**src/rtl/anim_pkg.sv**
```systemverilog
// anim_pkg -- shared definitions for the animation scheduler.
//   state_t         : scheduler FSM states (idle animation / requested animation).
//   ANIM_*          : animation ids as used by the per-animation ROMs.
//   DEF_NUM_ANIM/DEF_FRAMES : default animation count and frames per animation.
package anim_pkg;

  typedef enum logic {
    ST_IDLE,
    ST_PLAY
  } state_t;

  localparam int ANIM_IDLE  = 0;
  localparam int ANIM_HAPPY = 1;
  localparam int ANIM_SAD   = 2;
  localparam int ANIM_ANGRY = 3;

  localparam int DEF_NUM_ANIM = 4;
  localparam int DEF_FRAMES   = 16;

endpackage

```
**src/rtl/anim_scheduler_rr_arbiter.sv**
```systemverilog
// rr_arbiter -- combinational round-robin pick.
//   pending : request vector, one bit per animation.
//   ptr     : index where the search starts; search runs upward and wraps.
//   winner  : one-hot winning request (all zero when nothing is pending).
//   valid   : at least one request is pending.
module rr_arbiter #(
  parameter int N     = 4,
  parameter int PTR_W = (N > 1) ? $clog2(N) : 1
) (
  input  logic [N-1:0]     pending,
  input  logic [PTR_W-1:0] ptr,
  output logic [N-1:0]     winner,
  output logic             valid
);

  logic [N-1:0] upper_mask;
  logic [N-1:0] upper_req;

  // Bits at or above the pointer are searched first; if none is set the
  // search wraps to the bottom of the vector.
  for (genvar gi = 0; gi < N; gi++) begin : g_mask
    assign upper_mask[gi] = (PTR_W'(gi) >= ptr);
  end

  assign upper_req = pending & upper_mask;
  assign valid     = |pending;

  // x & -x isolates the lowest set bit.
  assign winner = (|upper_req) ? (upper_req & (~upper_req + N'(1)))
                               : (pending & (~pending + N'(1)));

endmodule

```
**src/rtl/anim_scheduler.sv**
```systemverilog
// anim_scheduler -- chooses which screen animation plays and its frame step.
//   clk        : system clock.
//   rst_n      : asynchronous active-low reset.
//   req        : per-animation request level, latched into a sticky pending set.
//   frame_sync : start-of-screen-frame pulse; frame changes happen only here.
//   anim_sel   : active animation id (to the animation ROMs).
//   step       : active frame index (to the animation ROMs).
//   busy       : a non-idle animation is playing.
//   grant      : one-hot, one-cycle pulse when an animation starts.
//   loop_done  : one-cycle pulse when step wraps to 0.
module anim_scheduler
  import anim_pkg::*;
#(
  parameter int NUM_ANIM  = DEF_NUM_ANIM,
  parameter int IDLE_ANIM = ANIM_IDLE,
  parameter int FRAMES    = DEF_FRAMES,
  parameter int TICK_W    = 24,
  parameter int MIN_LOOPS = 2,
  localparam int SEL_W    = (NUM_ANIM > 1) ? $clog2(NUM_ANIM) : 1,
  localparam int STEP_W   = (FRAMES > 1) ? $clog2(FRAMES) : 1
) (
  input  logic                clk,
  input  logic                rst_n,
  input  logic [NUM_ANIM-1:0] req,
  input  logic                frame_sync,
  output logic [SEL_W-1:0]    anim_sel,
  output logic [STEP_W-1:0]   step,
  output logic                busy,
  output logic [NUM_ANIM-1:0] grant,
  output logic                loop_done
);

  localparam int LOOP_W = (MIN_LOOPS > 0) ? $clog2(MIN_LOOPS + 1) : 1;
  localparam logic [STEP_W-1:0]   STEP_LAST = STEP_W'(FRAMES - 1);
  localparam logic [LOOP_W-1:0]   LOOP_MIN  = LOOP_W'(MIN_LOOPS);
  localparam logic [SEL_W-1:0]    IDLE_ID   = SEL_W'(IDLE_ANIM);
  localparam logic [NUM_ANIM-1:0] IDLE_MASK = NUM_ANIM'(1) << IDLE_ANIM;

  state_t                state_reg, state_next;
  logic [TICK_W-1:0]     tick_cnt_reg;
  logic                  adv_pend_reg, adv_pend_next;
  logic [NUM_ANIM-1:0]   pending_reg, pending_next;
  logic [SEL_W-1:0]      anim_sel_reg, anim_sel_next;
  logic [STEP_W-1:0]     step_reg, step_next;
  logic [LOOP_W-1:0]     loop_cnt_reg, loop_cnt_next;
  logic [SEL_W-1:0]      rr_ptr_reg, rr_ptr_next;
  logic [NUM_ANIM-1:0]   grant_reg, grant_next;
  logic                  loop_done_reg, loop_done_next;

  logic                  tick;
  logic                  adv_now;
  logic                  wrap;
  logic [STEP_W-1:0]     step_inc;
  logic [LOOP_W-1:0]     loop_cnt_inc;
  logic                  playing;
  logic                  retrig;
  logic [NUM_ANIM-1:0]   cur_mask;
  logic [NUM_ANIM-1:0]   play_mask;
  logic [NUM_ANIM-1:0]   arb_in;
  logic [NUM_ANIM-1:0]   arb_winner;
  logic                  arb_valid;
  logic [SEL_W-1:0]      winner_idx;
  logic [SEL_W-1:0][NUM_ANIM-1:0] idx_terms;
  logic                  do_grant;

  // Frame tick, held in adv_pend until the next frame_sync so a step never
  // changes mid-scan; several ticks between syncs collapse into one advance.
  assign tick          = &tick_cnt_reg;
  assign adv_now       = (adv_pend_reg | tick) & frame_sync;
  assign adv_pend_next = (adv_pend_reg | tick) & ~frame_sync;

  assign wrap         = adv_now & (step_reg == STEP_LAST);
  assign step_inc     = (step_reg == STEP_LAST) ? '0 : step_reg + STEP_W'(1);
  assign loop_cnt_inc = (loop_cnt_reg >= LOOP_MIN) ? loop_cnt_reg
                                                   : loop_cnt_reg + LOOP_W'(1);

  for (genvar gi = 0; gi < NUM_ANIM; gi++) begin : g_cur
    assign cur_mask[gi] = (anim_sel_reg == SEL_W'(gi));
  end

  // A request for the animation already playing is a retrigger, never a
  // pending entry. A switch only happens without a retrigger, so masking the
  // current bit throughout PLAY loses nothing.
  assign playing   = (state_reg == ST_PLAY);
  assign play_mask = playing ? cur_mask : '0;
  assign retrig    = playing & (|(req & cur_mask));
  assign arb_in    = (pending_reg | req) & ~IDLE_MASK & ~play_mask;

  rr_arbiter #(
    .N (NUM_ANIM)
  ) u_rr_arbiter (
    .pending (arb_in),
    .ptr     (rr_ptr_reg),
    .winner  (arb_winner),
    .valid   (arb_valid)
  );

  // One-hot to binary: bit gb of the id is the OR of winners whose index has bit gb set.
  for (genvar gb = 0; gb < SEL_W; gb++) begin : g_idx_bit
    for (genvar gi = 0; gi < NUM_ANIM; gi++) begin : g_idx_term
      assign idx_terms[gb][gi] = (((gi >> gb) & 1) != 0) ? arb_winner[gi] : 1'b0;
    end
    assign winner_idx[gb] = |idx_terms[gb];
  end

  always_comb begin
    state_next     = state_reg;
    anim_sel_next  = anim_sel_reg;
    step_next      = step_reg;
    loop_cnt_next  = loop_cnt_reg;
    rr_ptr_next    = rr_ptr_reg;
    loop_done_next = wrap;
    do_grant       = 1'b0;

    if (adv_now) begin
      step_next = step_inc;
      if (wrap) begin
        loop_cnt_next = loop_cnt_inc;
      end
    end

    case (state_reg)
      ST_IDLE: begin
        if (frame_sync && arb_valid) begin
          do_grant = 1'b1;
        end
      end
      ST_PLAY: begin
        if (retrig) begin
          loop_cnt_next = '0;
        end else if (wrap && (loop_cnt_inc >= LOOP_MIN)) begin
          if (arb_valid) begin
            do_grant = 1'b1;
          end else begin
            state_next    = ST_IDLE;
            anim_sel_next = IDLE_ID;
            step_next     = '0;
          end
        end
      end
      default: begin
        state_next = ST_IDLE;
      end
    endcase

    // Starting an animation overrides any advance in the same cycle.
    if (do_grant) begin
      state_next    = ST_PLAY;
      anim_sel_next = winner_idx;
      step_next     = '0;
      loop_cnt_next = '0;
      rr_ptr_next   = (winner_idx == SEL_W'(NUM_ANIM - 1)) ? '0
                                                           : winner_idx + SEL_W'(1);
    end

    grant_next   = do_grant ? arb_winner : '0;
    // Granted bit is dropped here, so a req on it in the grant cycle is absorbed.
    pending_next = (pending_reg | req) & ~IDLE_MASK & ~play_mask & ~grant_next;
  end

  always_ff @(posedge clk or negedge rst_n) begin
    if (!rst_n) begin
      state_reg     <= ST_IDLE;
      tick_cnt_reg  <= '0;
      adv_pend_reg  <= 1'b0;
      pending_reg   <= '0;
      anim_sel_reg  <= IDLE_ID;
      step_reg      <= '0;
      loop_cnt_reg  <= '0;
      rr_ptr_reg    <= '0;
      grant_reg     <= '0;
      loop_done_reg <= 1'b0;
    end else begin
      state_reg     <= state_next;
      tick_cnt_reg  <= tick_cnt_reg + TICK_W'(1);
      adv_pend_reg  <= adv_pend_next;
      pending_reg   <= pending_next;
      anim_sel_reg  <= anim_sel_next;
      step_reg      <= step_next;
      loop_cnt_reg  <= loop_cnt_next;
      rr_ptr_reg    <= rr_ptr_next;
      grant_reg     <= grant_next;
      loop_done_reg <= loop_done_next;
    end
  end

  assign anim_sel  = anim_sel_reg;
  assign step      = step_reg;
  assign busy      = playing;
  assign grant     = grant_reg;
  assign loop_done = loop_done_reg;

endmodule

```
**config.mk**
```make
export PLATFORM = ihp-sg13g2
export DESIGN_NAME = anim_scheduler
export DESIGN_NICKNAME = d
export VERILOG_FILES = /design/src/rtl/anim_pkg.sv /design/src/rtl/anim_scheduler_rr_arbiter.sv /design/src/rtl/anim_scheduler.sv
export SDC_FILE = /design/constraint.sdc
export NUM_CORES = 1
export LEC_CHECK = 0
export ABC_AREA = 1
export BUFFER_PORTS_ARGS = -buffer_cell sg13g2_buf_2
export CORE_MARGIN = 24
export CORE_UTILIZATION = 30
export DETAILED_ROUTE_END_ITERATION = 6
export GPL_ROUTABILITY_DRIVEN = 1
export PLACE_DENSITY_LB_ADDON = 0.2
export SLEW_MARGIN = 20
export SYNTH_ARGS = -nofsm -noshare
export SYNTH_HDL_FRONTEND = slang
export SYNTH_SLANG_ARGS = --single-unit
```
**constraint.sdc**
```tcl
create_clock -name clk -period 3.3 [get_ports clk]
set_clock_uncertainty 0.2 [all_clocks]
set_input_delay 0.495 -clock clk [delete_from_list [all_inputs] [get_ports clk]]
set_output_delay 0.495 -clock clk [all_outputs]
set_load 0.03 [all_outputs]
```
; Word level (Yosys, flattened, before mapping)
; Index checks and enable logic that the tools add are counted.
[word_totals]
reg_bits = 45
wordCells = 89
input_bits = 7
mem_bits_rw = 0
latch_bits = 0
romBits = 0
n_memories = 0
output_inout_bits = 12
[classes]
magnitude_cmp = 5
eq_ne = 7
shifts = 0
muxes = 31
n_bitwise = 18
add_sub_neg = 6
reduce_logical = 12
mul = 0
div_mod_pow = 0
[op_table]
columns = operator, n
row1 = $mux 4, 10
row2 = $add 24x1->24 const B, 1
row3 = $and 4x4->4, 6
row4 = $mux 2, 12
row5 = $reduce_and 24->1, 1
row6 = $not 4->4, 4
row7 = $add 4x1->4 const B, 3
row8 = $reduce_or 4->1, 3
row9 = $mux 1, 8
row10 = $eq 2x2->1 const B, 3
row11 = $add 2x1->2 const B, 2
row12 = $and 1x1->1, 4
row13 = $eq 4x4->1 const B, 1
row14 = $ge 1x2->1 const A, 2
row15 = $ge 2x2->1 const B, 2
row16 = $ne 2x1->1 const B, 2
row17 = $or 4x4->4, 1
row18 = $reduce_and 4->1, 1
row19 = $reduce_bool 2->1, 2
row20 = $reduce_or 2->1, 2
row21 = $eq 2x1->1 const B, 1
row22 = $ge 2x2->1 const A, 1
row23 = $logic_and 1x1->1, 2
row24 = $logic_not 2->1, 1
row25 = 3 further kinds, 4

; Logic depth before layout (Yosys ltp)
; Gate-level depths: netlist of run 1.
[logic_depth]
ltp_word = 12
mapped_depth = 15

; Cells and area by module
; From an unflattened synthesis of run 1, not the netlist that was laid out.
[unflattened]
hier_cells = 205
area_unflattened_um2 = 3650.5
[modules_own_cells]
columns = module, area_per_inst_um2, cells_each, n_inst
row1 = anim_scheduler, 3454.5, 183, 1
row2 = rr_arbiter, 196.0, 22, 1

; Least setup slack after synthesis of run 1
; OpenSTA, ideal clock, no wires.
[synth_path]
path_type = register -> register
from = register tick_cnt_reg[0]
to = register rr_ptr_reg[0]
setup_ns = 0.129
required_ns = 2.971
arrival_time_ns = 2.047
path_stages_with_launch = 15
path_slack_ns = 0.924
cell_sequence = dfrbpq_1 > nand2_2 > nor3_2 > nand4_1 > nor3_2 > nand4_1 > nor3_2 > nand3_1 > nand2_2 > nand3_1 > nor3_2 > nand3_1 > nand2_1 > nand2_2 > o21ai_1
[synth_via]
elab_chain_len = 8
[synth_rtl]
columns = item, line_no
row1 = "start, declared", anim_scheduler.sv:40  ; logic [TICK_W-1:0] tick_cnt_reg;
row2 = "start signal, assigned", anim_scheduler.sv:175  ; tick_cnt_reg <= tick_cnt_reg + TICK_W'(1);
row3 = $reduce_and 24->1, anim_scheduler.sv:68  ; assign tick = &tick_cnt_reg;
row4 = $or 1x1->1, anim_scheduler.sv:69  ; assign adv_now = (adv_pend_reg | tick) & frame_sync;
row5 = $and 1x1->1, anim_scheduler.sv:69
row6 = $and 1x1->1, anim_scheduler.sv:72  ; assign wrap = adv_now & (step_reg == STEP_LAST);
row7 = $logic_and 1x1->1, anim_scheduler.sv:131  ; end else if (wrap && (loop_cnt_inc >= LOOP_MIN)) begin
row8 = $mux 1, anim_scheduler.sv:131
row9 = $mux 1, anim_scheduler.sv:129  ; if (retrig) begin
row10 = $pmux 1 s2, anim_scheduler.sv:122  ; case (state_reg)
row11 = "end signal, assigned", anim_scheduler.sv:181  ; rr_ptr_reg <= rr_ptr_next;
row12 = "end, declared", anim_scheduler.sv:46  ; logic [SEL_W-1:0] rr_ptr_reg, rr_ptr_next;
; Every way passes these cells.
; A chain may end at the register's enable or synchronous reset.

; Worst setup path in the final report of run 1
[layout_path]
from = register tick_cnt_reg[0]
to = register step_reg[2], in the netlist step[2]
[layout_via]
elab_chain_len = 9
word_cells_on_any_way = 14
cone_classes = mux (9) / bitwise (3) / reduce/logical (2)
[layout_rtl]
columns = item, line_no
row1 = $reduce_and 24->1 *, anim_scheduler.sv:68
row2 = $or 1x1->1 *, anim_scheduler.sv:69
row3 = $and 1x1->1 *, anim_scheduler.sv:69
row4 = $and 1x1->1 or $mux 4 (tied branches), "anim_scheduler.sv:72, anim_scheduler.sv:115"
row5 = $logic_and 1x1->1 or $mux 4 (tied branches), "anim_scheduler.sv:131, anim_scheduler.sv:132"
row6 = $mux 1 or $mux 4 (tied branches), anim_scheduler.sv:131
row7 = $mux 1 or $mux 4 (tied branches), anim_scheduler.sv:129
row8 = $pmux 1 s2 or $mux 4 (tied branches), anim_scheduler.sv:122
row9 = $mux 4 *, anim_scheduler.sv:147  ; if (do_grant) begin
row10 = named net step_next[2], anim_scheduler.sv:44  ; logic [STEP_W-1:0] step_reg, step_next;
row11 = "end signal, assigned", anim_scheduler.sv:179  ; step_reg <= step_next;
row12 = "end, declared", anim_scheduler.sv:44
; Mark *: on every way through the listed nets, which the timed path passes. The rest lies on a longest branch.

==> results.cfg, run 1 <==
[clocking]
ctsHoldBuffers = 0
root_buffer = buf_4
cts_tree = done
cts.path.max_buffers = 2
clk_pin_slew_ns = 0.04
h-tree-depth = 3
clk-insertion-delay-late_ns = 0.23
clkSinkCount = 43
cts_resized = 0
cts_setup_buffers = 0
numCtsBuffers = 9

[cells_and_area]
syn2layout_area_growth_pct = 10.04
finalNetCount = 239
largest_register_ff_count = 24
utilization = 0.3479
insertedDiodeCount = 0
layout.cells.non_filler = 235
drive_gt1_frac = 0.1574
nFillCells = 719
seq_area_um2 = 2107
multiInputGateArea_um2 = 1143

[sta]
fanout_violations = 0
final-setup-viol-count = 0
slew_headroom = 0.8996
tightestPinTransition_ns = 0.2517
post-route-period-util = 0.8230
maxSlewViolCount = 0
hold_viol_final = 0
fmax_mhz = 368.2
fin_ws_ns = 0.5840
finalCriticalPeriod_ns = 2.716
fin_setup_tns_ns = 0
rsz0062_at_grt = no

[setup_path]
worstSetupStartpointType = flop
cp.arrival_ns = 2.63
path_class = flop to flop
required_ns = 3.21
critical-path-slowest-cell = nand4_1
crit_top_cell = nor3_2
max_stage_delay_ns = 0.26
endpoint_kind = flop
cp_max_fo = 6
r2r_cells = 14
path_cells = nand2_2 -> nor3_2 -> nand4_1 -> nor3_2 -> nand4_1 -> nor3_2 -> nand3_1 -> nand2_2 -> nand3_1 -> nor3_2 -> nand3_1 -> a21oi_2 -> buf_1 -> nor3_1

[detailed_routing]
drt_first_pass_iters = 4
drtIter0Drc = 60
wirelength_mm = 4.826
drc = 0
vias_per_cell = 5.557
ant_nets = 0
vias = 1306
routedWlPerCell_um = 20.54

[power_and_ir_drop]
power_w = 0.0009423
peakVddDrop_mv = 2.015
p_leak_nw = 458.3
power_density_nw_per_um2 = 246.8

[logic_synthesis]
ys_top_cells_by_count = 43 x dfrbpq_1, 35 x inv_1, 16 x nor2_1
synthesis.nets = 206
synth_comb_area_leader = simple AND/OR/NAND/NOR gates
yosys.area.top_type_share = 0.6072
yosysWarnings = 1
synthCells = 199
synth-simple-area-share = 0.2029
synth_seq_area_share = 0.6072
synth_top_flop_cell = dfrbpq_1
synth.avg_cell_area_um2 = 17.43
synthesis.area_um2 = 3469
synth-compound-area-share = 0.07215
muxShareOfSynthArea = 0
yosysTopAreaCell = dfrbpq_1
synthTopCellsByArea = dfrbpq_1 61%, inv_1 5.5%, a21oi_1 3.7%
ys_seq_elements = 43
synth_most_common_cell = dfrbpq_1
synth_xor_area_frac = 0.05440
synthDistinctLibCells = 24

[run]
max-cap-violations = 0

[placement]
dp_hpwl_mm = 3.660
gp_congestion = 0.4888
dp.cells = 221
io_buffers = 17
dp_slack_ns = 0.5328

[die]
start_util = 0.3161
fp.dieW_um = 155.5
core_um2 = 10970
dieArea_um2 = 24190
tap_cells = 0
io-pin-count = 19
row_count = 27
die_y_um = 155.5

[grt]
grt_max_degree = 9
grt_pass1_vias = 1419
grt_pass1_wl_mm = 8.028
antenna_found_initial = 0
grtUsageTotal = 0.03077
grt.overflow.total = 0

[run_status]
status = complete, no violations

[worst_hold_path]
hold_path_class = flop to flop
min_path_cells = 1
[cell families (layout without fill, tap and decap cells)]
group	Yosys count	count (layout)
XOR/XNOR	13	13
flip-flops	43	43
AO/OA/AOI/OAI	26	26
buffers and inverters	38	74
AND/OR/NAND/NOR	78	78
other	1	1
[final cells by class]
class                           count  area share
Inverter                           35     0.04990
Sequential cell                    43      0.5518
Tie cell                            1    0.001901
Multi-Input combinational cell    117      0.2994
Clock inverter                      5    0.007129
Timing Repair Buffer               25     0.05561
Clock buffer                        9     0.03422
[cells in the final DEF, fill, tap and decap left out]
cell,n
dfrbpq_1,43
inv_1,40
buf_2,17
nor2_1,16
nand2_1,15
a21oi_1,14
nand3_1,13
nor3_1,10
buf_4,9
xnor2_1,8
buf_1,8
o21ai_1,7
nor2b_1,7
xor2_1,5
nand4_1,4
nor3_2,4
nand2_2,3
a22oi_1,3
nor2_2,2
and2_1,1
or2_1,1
a21oi_2,1
a21o_1,1
and3_1,1
nor2b_2,1
tielo,1
[metal layers]
metal | vias up | track usage | wire (um)
Metal1 | 740 | - | -
Metal4 | 3 | 0 | 35
Metal5 | - | 0 | 23
Metal2 | 554 | 0.06802 | 2415
Metal3 | 9 | 0.05611 | 2352
[power by group]
part	internal [W]	total, W	switching (W)
sequential	0.000697	0.000699	0.00000195
combinational	0.00000731	0.0000250	0.0000177
clock	0.000105	0.000219	0.000114
[worst paths after layout]
kind / startpoint / to / slack (ns)
worst max-delay path: tick_cnt_reg[0] / step[2] / 0.58
worst min-delay path: tick_cnt_reg[0] / tick_cnt_reg[0] / 0.08
worst max register to register: tick_cnt_reg[0] / step[2] / 0.58
worst min register to register: tick_cnt_reg[0] / tick_cnt_reg[0] / 0.08
max in group asynchronous: rst_n / tick_cnt_reg[3] / 2.09
min in group asynchronous: rst_n / adv_pend_reg / 0.27
[per-stage QoR]
step / instance area [um2] / hold slack (ns)
after floorplan: 3469 / 0.05798
after global placement: 3660 / 0.07069
after detailed placement: 3660 / 0.07350
after CTS: 3818 / 0.08640
after global routing: 3818 / 0.09625
final: 3818 / 0.08095
[critical path, delay by kind of cell (launching register included)]
| kind | cells | cell delay (ns) |
|---|---|---|
| DFF | 1 | 0.21 |
| AOI/OAI and AO/OA | 1 | 0.13 |
| and+or+nand+nor | 12 | 1.89 |
| buffers and inverters | 1 | 0.16 |
Power figures use the tool's default switching activity.
==> run 2: changes to the inputs <==
==> constraint.sdc (replaced) <==
create_clock -name clk -period 2.82 [get_ports clk]
set_clock_uncertainty 0.2 [all_clocks]
set_input_delay 0.423 -clock clk [delete_from_list [all_inputs] [get_ports clk]]
set_output_delay 0.423 -clock clk [all_outputs]
set_load 0.03 [all_outputs]
==> run 2 against run 1 <==
Compared with the run above:
- count of clock-buffer cells in the layout unchanged
- wire length grew 1.6%
- register-to-register slack got worse by 0.25 ns
- combinational power increased by 18%
- highest routed layer is now Metal4
- worst hold slack barely moved
- sequential cell count unchanged
- largest cell class unchanged
- worst setup slack lost 0.25 ns
- critical path depth up 1
- global-route usage up 0.10 points
- utilization increased by 0.28 points
==> results.cfg, run 2 (synthesized netlist as in run 1, its figures left out) <==
[grt]
grt_max_degree = 9
antenna_found_initial = 0
grt_pass1_wl_mm = 8.488
grt.overflow.total = 0
grtUsageTotal = 0.03181
grt_pass1_vias = 1426

[die]
die_y_um = 155.5
row_count = 27
tap_cells = 0
dieArea_um2 = 24190
start_util = 0.3161
fp.dieW_um = 155.5
core_um2 = 10970
io-pin-count = 19

[clocking]
cts_tree = done
cts_setup_buffers = 0
clk-insertion-delay-late_ns = 0.22
clk_pin_slew_ns = 0.04
cts_resized = 0
cts.path.max_buffers = 2
clkSinkCount = 43
root_buffer = buf_4
numCtsBuffers = 9
ctsHoldBuffers = 0
h-tree-depth = 3

[setup_path]
required_ns = 2.73
cp.arrival_ns = 2.39
worstSetupStartpointType = flop
crit_top_cell = nor3_2
max_stage_delay_ns = 0.23
path_cells = nand2_2 -> nor3_2 -> nand4_1 -> nor3_2 -> nand4_1 -> buf_2 -> nor3_2 -> nand3_1 -> nand2_2 -> nand3_1 -> nor3_2 -> nand3_1 -> a21oi_2 -> buf_1 -> nor3_1
crit_family = simple AND/OR/NAND/NOR gates
critical-path-slowest-cell = nand4_1
crit_start = tick_cnt_reg[0]
endpoint_kind = flop
path_buf_inv = 2
cp_max_fo = 6
r2r_cells = 15
worst-r2r-setup-slack_ns = 0.33
r2r-start = tick_cnt_reg[0]
path_class = flop to flop
r2r-end = loop_cnt_reg[0]

[detailed_routing]
ant_nets = 0
drc = 0
wl_metal4_um = 7
wirelength_mm = 4.905
routedWlPerCell_um = 20.52
vias_per_cell = 5.494
wl_metal2_mm = 2.516
drtIter0Drc = 55
drt_first_pass_iters = 4
vias = 1313
wl_metal3_mm = 2.381

[run]
max-cap-violations = 0

[cells_and_area]
drive_gt1_frac = 0.1590
stdcell_area_um2 = 3848
layout_commonest_cell = dfrbpq_1
syn2layout_area_growth_pct = 10.93
finalNetCount = 243
largest_register_ff_count = 24
insertedDiodeCount = 0
final_cell_mix = 43 x dfrbpq_1, 40 x inv_1, 18 x buf_2

[run_status]
status = complete, no violations

[placement]
gp_congestion = 0.4798
io_buffers = 17
placedInstanceArea_um2 = 3667
dp_hpwl_mm = 3.823

[worst_hold_path]
hold_path_end = tick_cnt_reg[1]
min-delay-start = tick_cnt_reg[1]
hold_path_class = flop to flop
min_path_cells = 1

[sta]
tightestPinTransition_ns = 0.2166
post-route-period-util = 0.8818
maxSlewViolCount = 0
slew_headroom = 0.9136
hold_viol_final = 0
final-setup-viol-count = 0
finalCriticalPeriod_ns = 2.487
fin_setup_tns_ns = 0
rsz0062_at_grt = no
fanout_violations = 0
fmax_mhz = 402.2

[power_and_ir_drop]
p_leak_nw = 457.2
power_w = 0.001102
power_density_nw_per_um2 = 286.4
peakVddDrop_mv = 1.439
run 2: changes by cell type in the layout (fill, tap and decap cells not counted):
cell	previous run	this run
buf_2	17	18
buf_1	8	11
run 2: worst max path at each step:
stage / endpoint / slack [ns] / depth (start not counted)
floorplan: rr_ptr_reg[0] / 0.44 / 14
global placement: step[2] / 0.29 / 14
detailed placement: loop_cnt_reg[1] / 0.18 / 14
CTS: step[2] / 0.18 / 14
global route: step[2] / 0.02 / 15
finish: loop_cnt_reg[0] / 0.33 / 15
run 2: through the flow:
stage	utilization	setup WS (ns)	hold WS (ns)	std cells
floorplan	-	0.4444	0.05798	199
global placement	0.3342	0.2945	0.07033	222
detailed placement	0.3342	0.1805	0.06971	222
CTS	0.3485	0.1791	0.08456	236
global route	0.3507	0.02114	0.09951	239
finish	0.3507	0.3334	0.08070	239
run 2: metal layers:
metal | share of wire | track usage | vias to the layer above
Metal5 | 0 | 0 | -
Metal3 | 0.49 | 0.05654 | 2
Metal2 | 0.51 | 0.07219 | 565
Metal4 | 0.0014 | 0 | 0
Metal1 | - | - | 746
run 2: power breakdown:
group	internal (W)	switching (W)
registers	0.000815	0.00000244
clock network	0.000122	0.000132
logic	0.00000855	0.0000209
total	0.000946	0.000156
run 2: layout make-up:
type / count / area [um2]
clock inverters: 5 / 27.22
fillers: 718 / 7125
repair buffers: 29 / 243.1
multi-input cells: 117 / 1143
clock buffers: 9 / 130.6
flip-flops and latches: 43 / 2107
inverters: 35 / 190.5
tie cells: 1 / 7.258
==> run 3: changes to the inputs <==
--- a/config.mk
+++ b/config.mk
@@ -7,7 +7,7 @@
 export LEC_CHECK = 0
 export ABC_AREA = 1
 export BUFFER_PORTS_ARGS = -buffer_cell sg13g2_buf_2
-export CORE_MARGIN = 24
+export CORE_MARGIN = 22
 export CORE_UTILIZATION = 30
 export DETAILED_ROUTE_END_ITERATION = 6
 export GPL_ROUTABILITY_DRIVEN = 1
==> run 3 against run 2 <==
Compared with the run above:
- global-route usage fell by 0.072 points
- utilization fell by 1.2 points
- via count fell by 0.76%
- sequential share of layout area is 0.23 points higher
- fmax is 1.4% higher
- sequential cell count stayed put
- register-to-register slack better by 0.03 ns
- critical endpoint unchanged
- combinational power hardly changed
- critical path depth down 1
- power grew 0.19%
- largest power group unchanged
==> results.cfg, run 3 (synthesized netlist as in run 1, its figures left out) <==
[detailed_routing]
vias = 1303
maxUsedRoutingLayer = Metal4
wirelength_mm = 4.801
wl_metal2_mm = 2.540
drtIter0Drc = 44
drt_first_pass_iters = 4
vias_per_cell = 5.498
ant_nets = 0
wl_metal3_mm = 2.238
wl_metal4_um = 21
routedWlPerCell_um = 20.26
drc = 0

[clocking]
numCtsBuffers = 9
cts_resized = 0
cts_tree = done
root_buffer = buf_4
clk_pin_slew_ns = 0.04
cts_setup_buffers = 0
clkSinkCount = 43
ctsHoldBuffers = 0
cts.path.max_buffers = 2
h-tree-depth = 3
clk-insertion-delay-late_ns = 0.23

[worst_hold_path]
hold_path_end = tick_cnt_reg[1]
min_path_cells = 1
hold_path_class = flop to flop
min-delay-start = tick_cnt_reg[1]

[grt]
grt.overflow.total = 0
antenna_found_initial = 0
grtUsageTotal = 0.03109
grt_max_degree = 9
grt_pass1_vias = 1353
grt_pass1_wl_mm = 7.898

[die]
die_y_um = 151.5
row_count = 28
start_util = 0.3062
fp.dieW_um = 151.5
io-pin-count = 19
tap_cells = 0
dieArea_um2 = 22960
core_um2 = 11330

[setup_path]
crit_top_cell = nor3_2
crit_family = simple AND/OR/NAND/NOR gates
worstSetupStartpointType = flop
path_class = flop to flop
r2r_cells = 14
max_stage_delay_ns = 0.23
r2r-end = loop_cnt_reg[0]
cp_max_fo = 6
required_ns = 2.73
critical-path-slowest-cell = nand4_1
cp.arrival_ns = 2.36
path_buf_inv = 1
worst-r2r-setup-slack_ns = 0.37
r2r-start = tick_cnt_reg[0]
endpoint_kind = flop
path_cells = nand2_2 -> nor3_2 -> nand4_1 -> nor3_2 -> nand4_1 -> nor3_2 -> nand3_1 -> nand2_2 -> nand3_1 -> nor3_2 -> nand3_1 -> a21oi_2 -> buf_1 -> nor3_1

[placement]
dp.cells = 223
placedInstanceArea_um2 = 3674
gp_congestion = 0.4969
io_buffers = 17
dp_hpwl_mm = 3.597

[cells_and_area]
stdcell_area_um2 = 3832
drive_gt1_frac = 0.1561
layout_commonest_cell = dfrbpq_1
finalNetCount = 241
utilization = 0.3382
layout.cells.non_filler = 237
final_cell_mix = 43 x dfrbpq_1, 40 x inv_1, 17 x buf_2
syn2layout_area_growth_pct = 10.46
insertedDiodeCount = 0
largest_register_ff_count = 24

[run]
max-cap-violations = 0

[sta]
finalCriticalPeriod_ns = 2.453
final-setup-viol-count = 0
hold_viol_final = 0
rsz0062_at_grt = no
slew_headroom = 0.9085
tightestPinTransition_ns = 0.2295
fin_setup_tns_ns = 0
maxSlewViolCount = 0
post-route-period-util = 0.8699
fmax_mhz = 407.6
fanout_violations = 0

[power_and_ir_drop]
power_density_nw_per_um2 = 288.2
power_w = 0.001104
peakVddDrop_mv = 1.256
p_leak_nw = 483.5

[run_status]
status = complete, no violations
==> run 3: cell count changes in the layout (fill, tap and decap cells not counted) <==
cell	before	now
buf_1	11	10
buf_2	18	17
==> run 3: per-layer routing <==
metal,track usage,vias to the layer above
Metal1,-,743
Metal3,0.05496,6
Metal4,0,0
Metal5,0,-
Metal2,0.07108,554
==> run 3: how the worst max path moves through the flow <==
stage               slack [ns]       startpoint              end  cells after the start
finish                    0.37  tick_cnt_reg[0]  loop_cnt_reg[0]                     14
global route              0.08  tick_cnt_reg[0]   pending_reg[3]                     15
CTS                       0.32  tick_cnt_reg[0]  loop_cnt_reg[0]                     14
detailed placement        0.32  tick_cnt_reg[0]    rr_ptr_reg[0]                     14
global placement          0.36  tick_cnt_reg[0]          step[2]                     14
floorplan                 0.44  tick_cnt_reg[0]    rr_ptr_reg[0]                     14
==> run 3: worst reg2reg max path, stage delays in order (launching register included) <==
cell,delay (ns)
dfrbpq_1,0.21
nand2_2,0.08
nor3_2,0.15
nand4_1,0.23
nor3_2,0.17
nand4_1,0.18
nor3_2,0.11
nand3_1,0.15
nand2_2,0.06
nand3_1,0.13
nor3_2,0.14
nand3_1,0.17
a21oi_2,0.13
buf_1,0.15
nor3_1,0.06
==> run 3: area by class of cell <==
class	count	area (um2)
multi-input combinational	117	1143
timing repair buffer	27	226.8
clock inverter	5	27.22
clock buffer	9	130.6
sequential	43	2107
inverter	35	190.5
tie	1	7.258
fill	735	7497
==> run 3: power by group <==
| part | switching [W] | internal, W |
|---|---|---|
| Clock | 0.000135 | 0.000122 |
| Combinational | 0.0000208 | 0.00000856 |
| Sequential | 0.00000234 | 0.000815 |
| Total | 0.000158 | 0.000946 |
==> run 3: through the flow <==
stage	hold WS [ns]	setup slack [ns]
floorplan	0.05798	0.4444
global route	0.08552	0.08376
global placement	0.07106	0.3630
detailed placement	0.06959	0.3228
CTS	0.08189	0.3221
finish	0.07718	0.3667
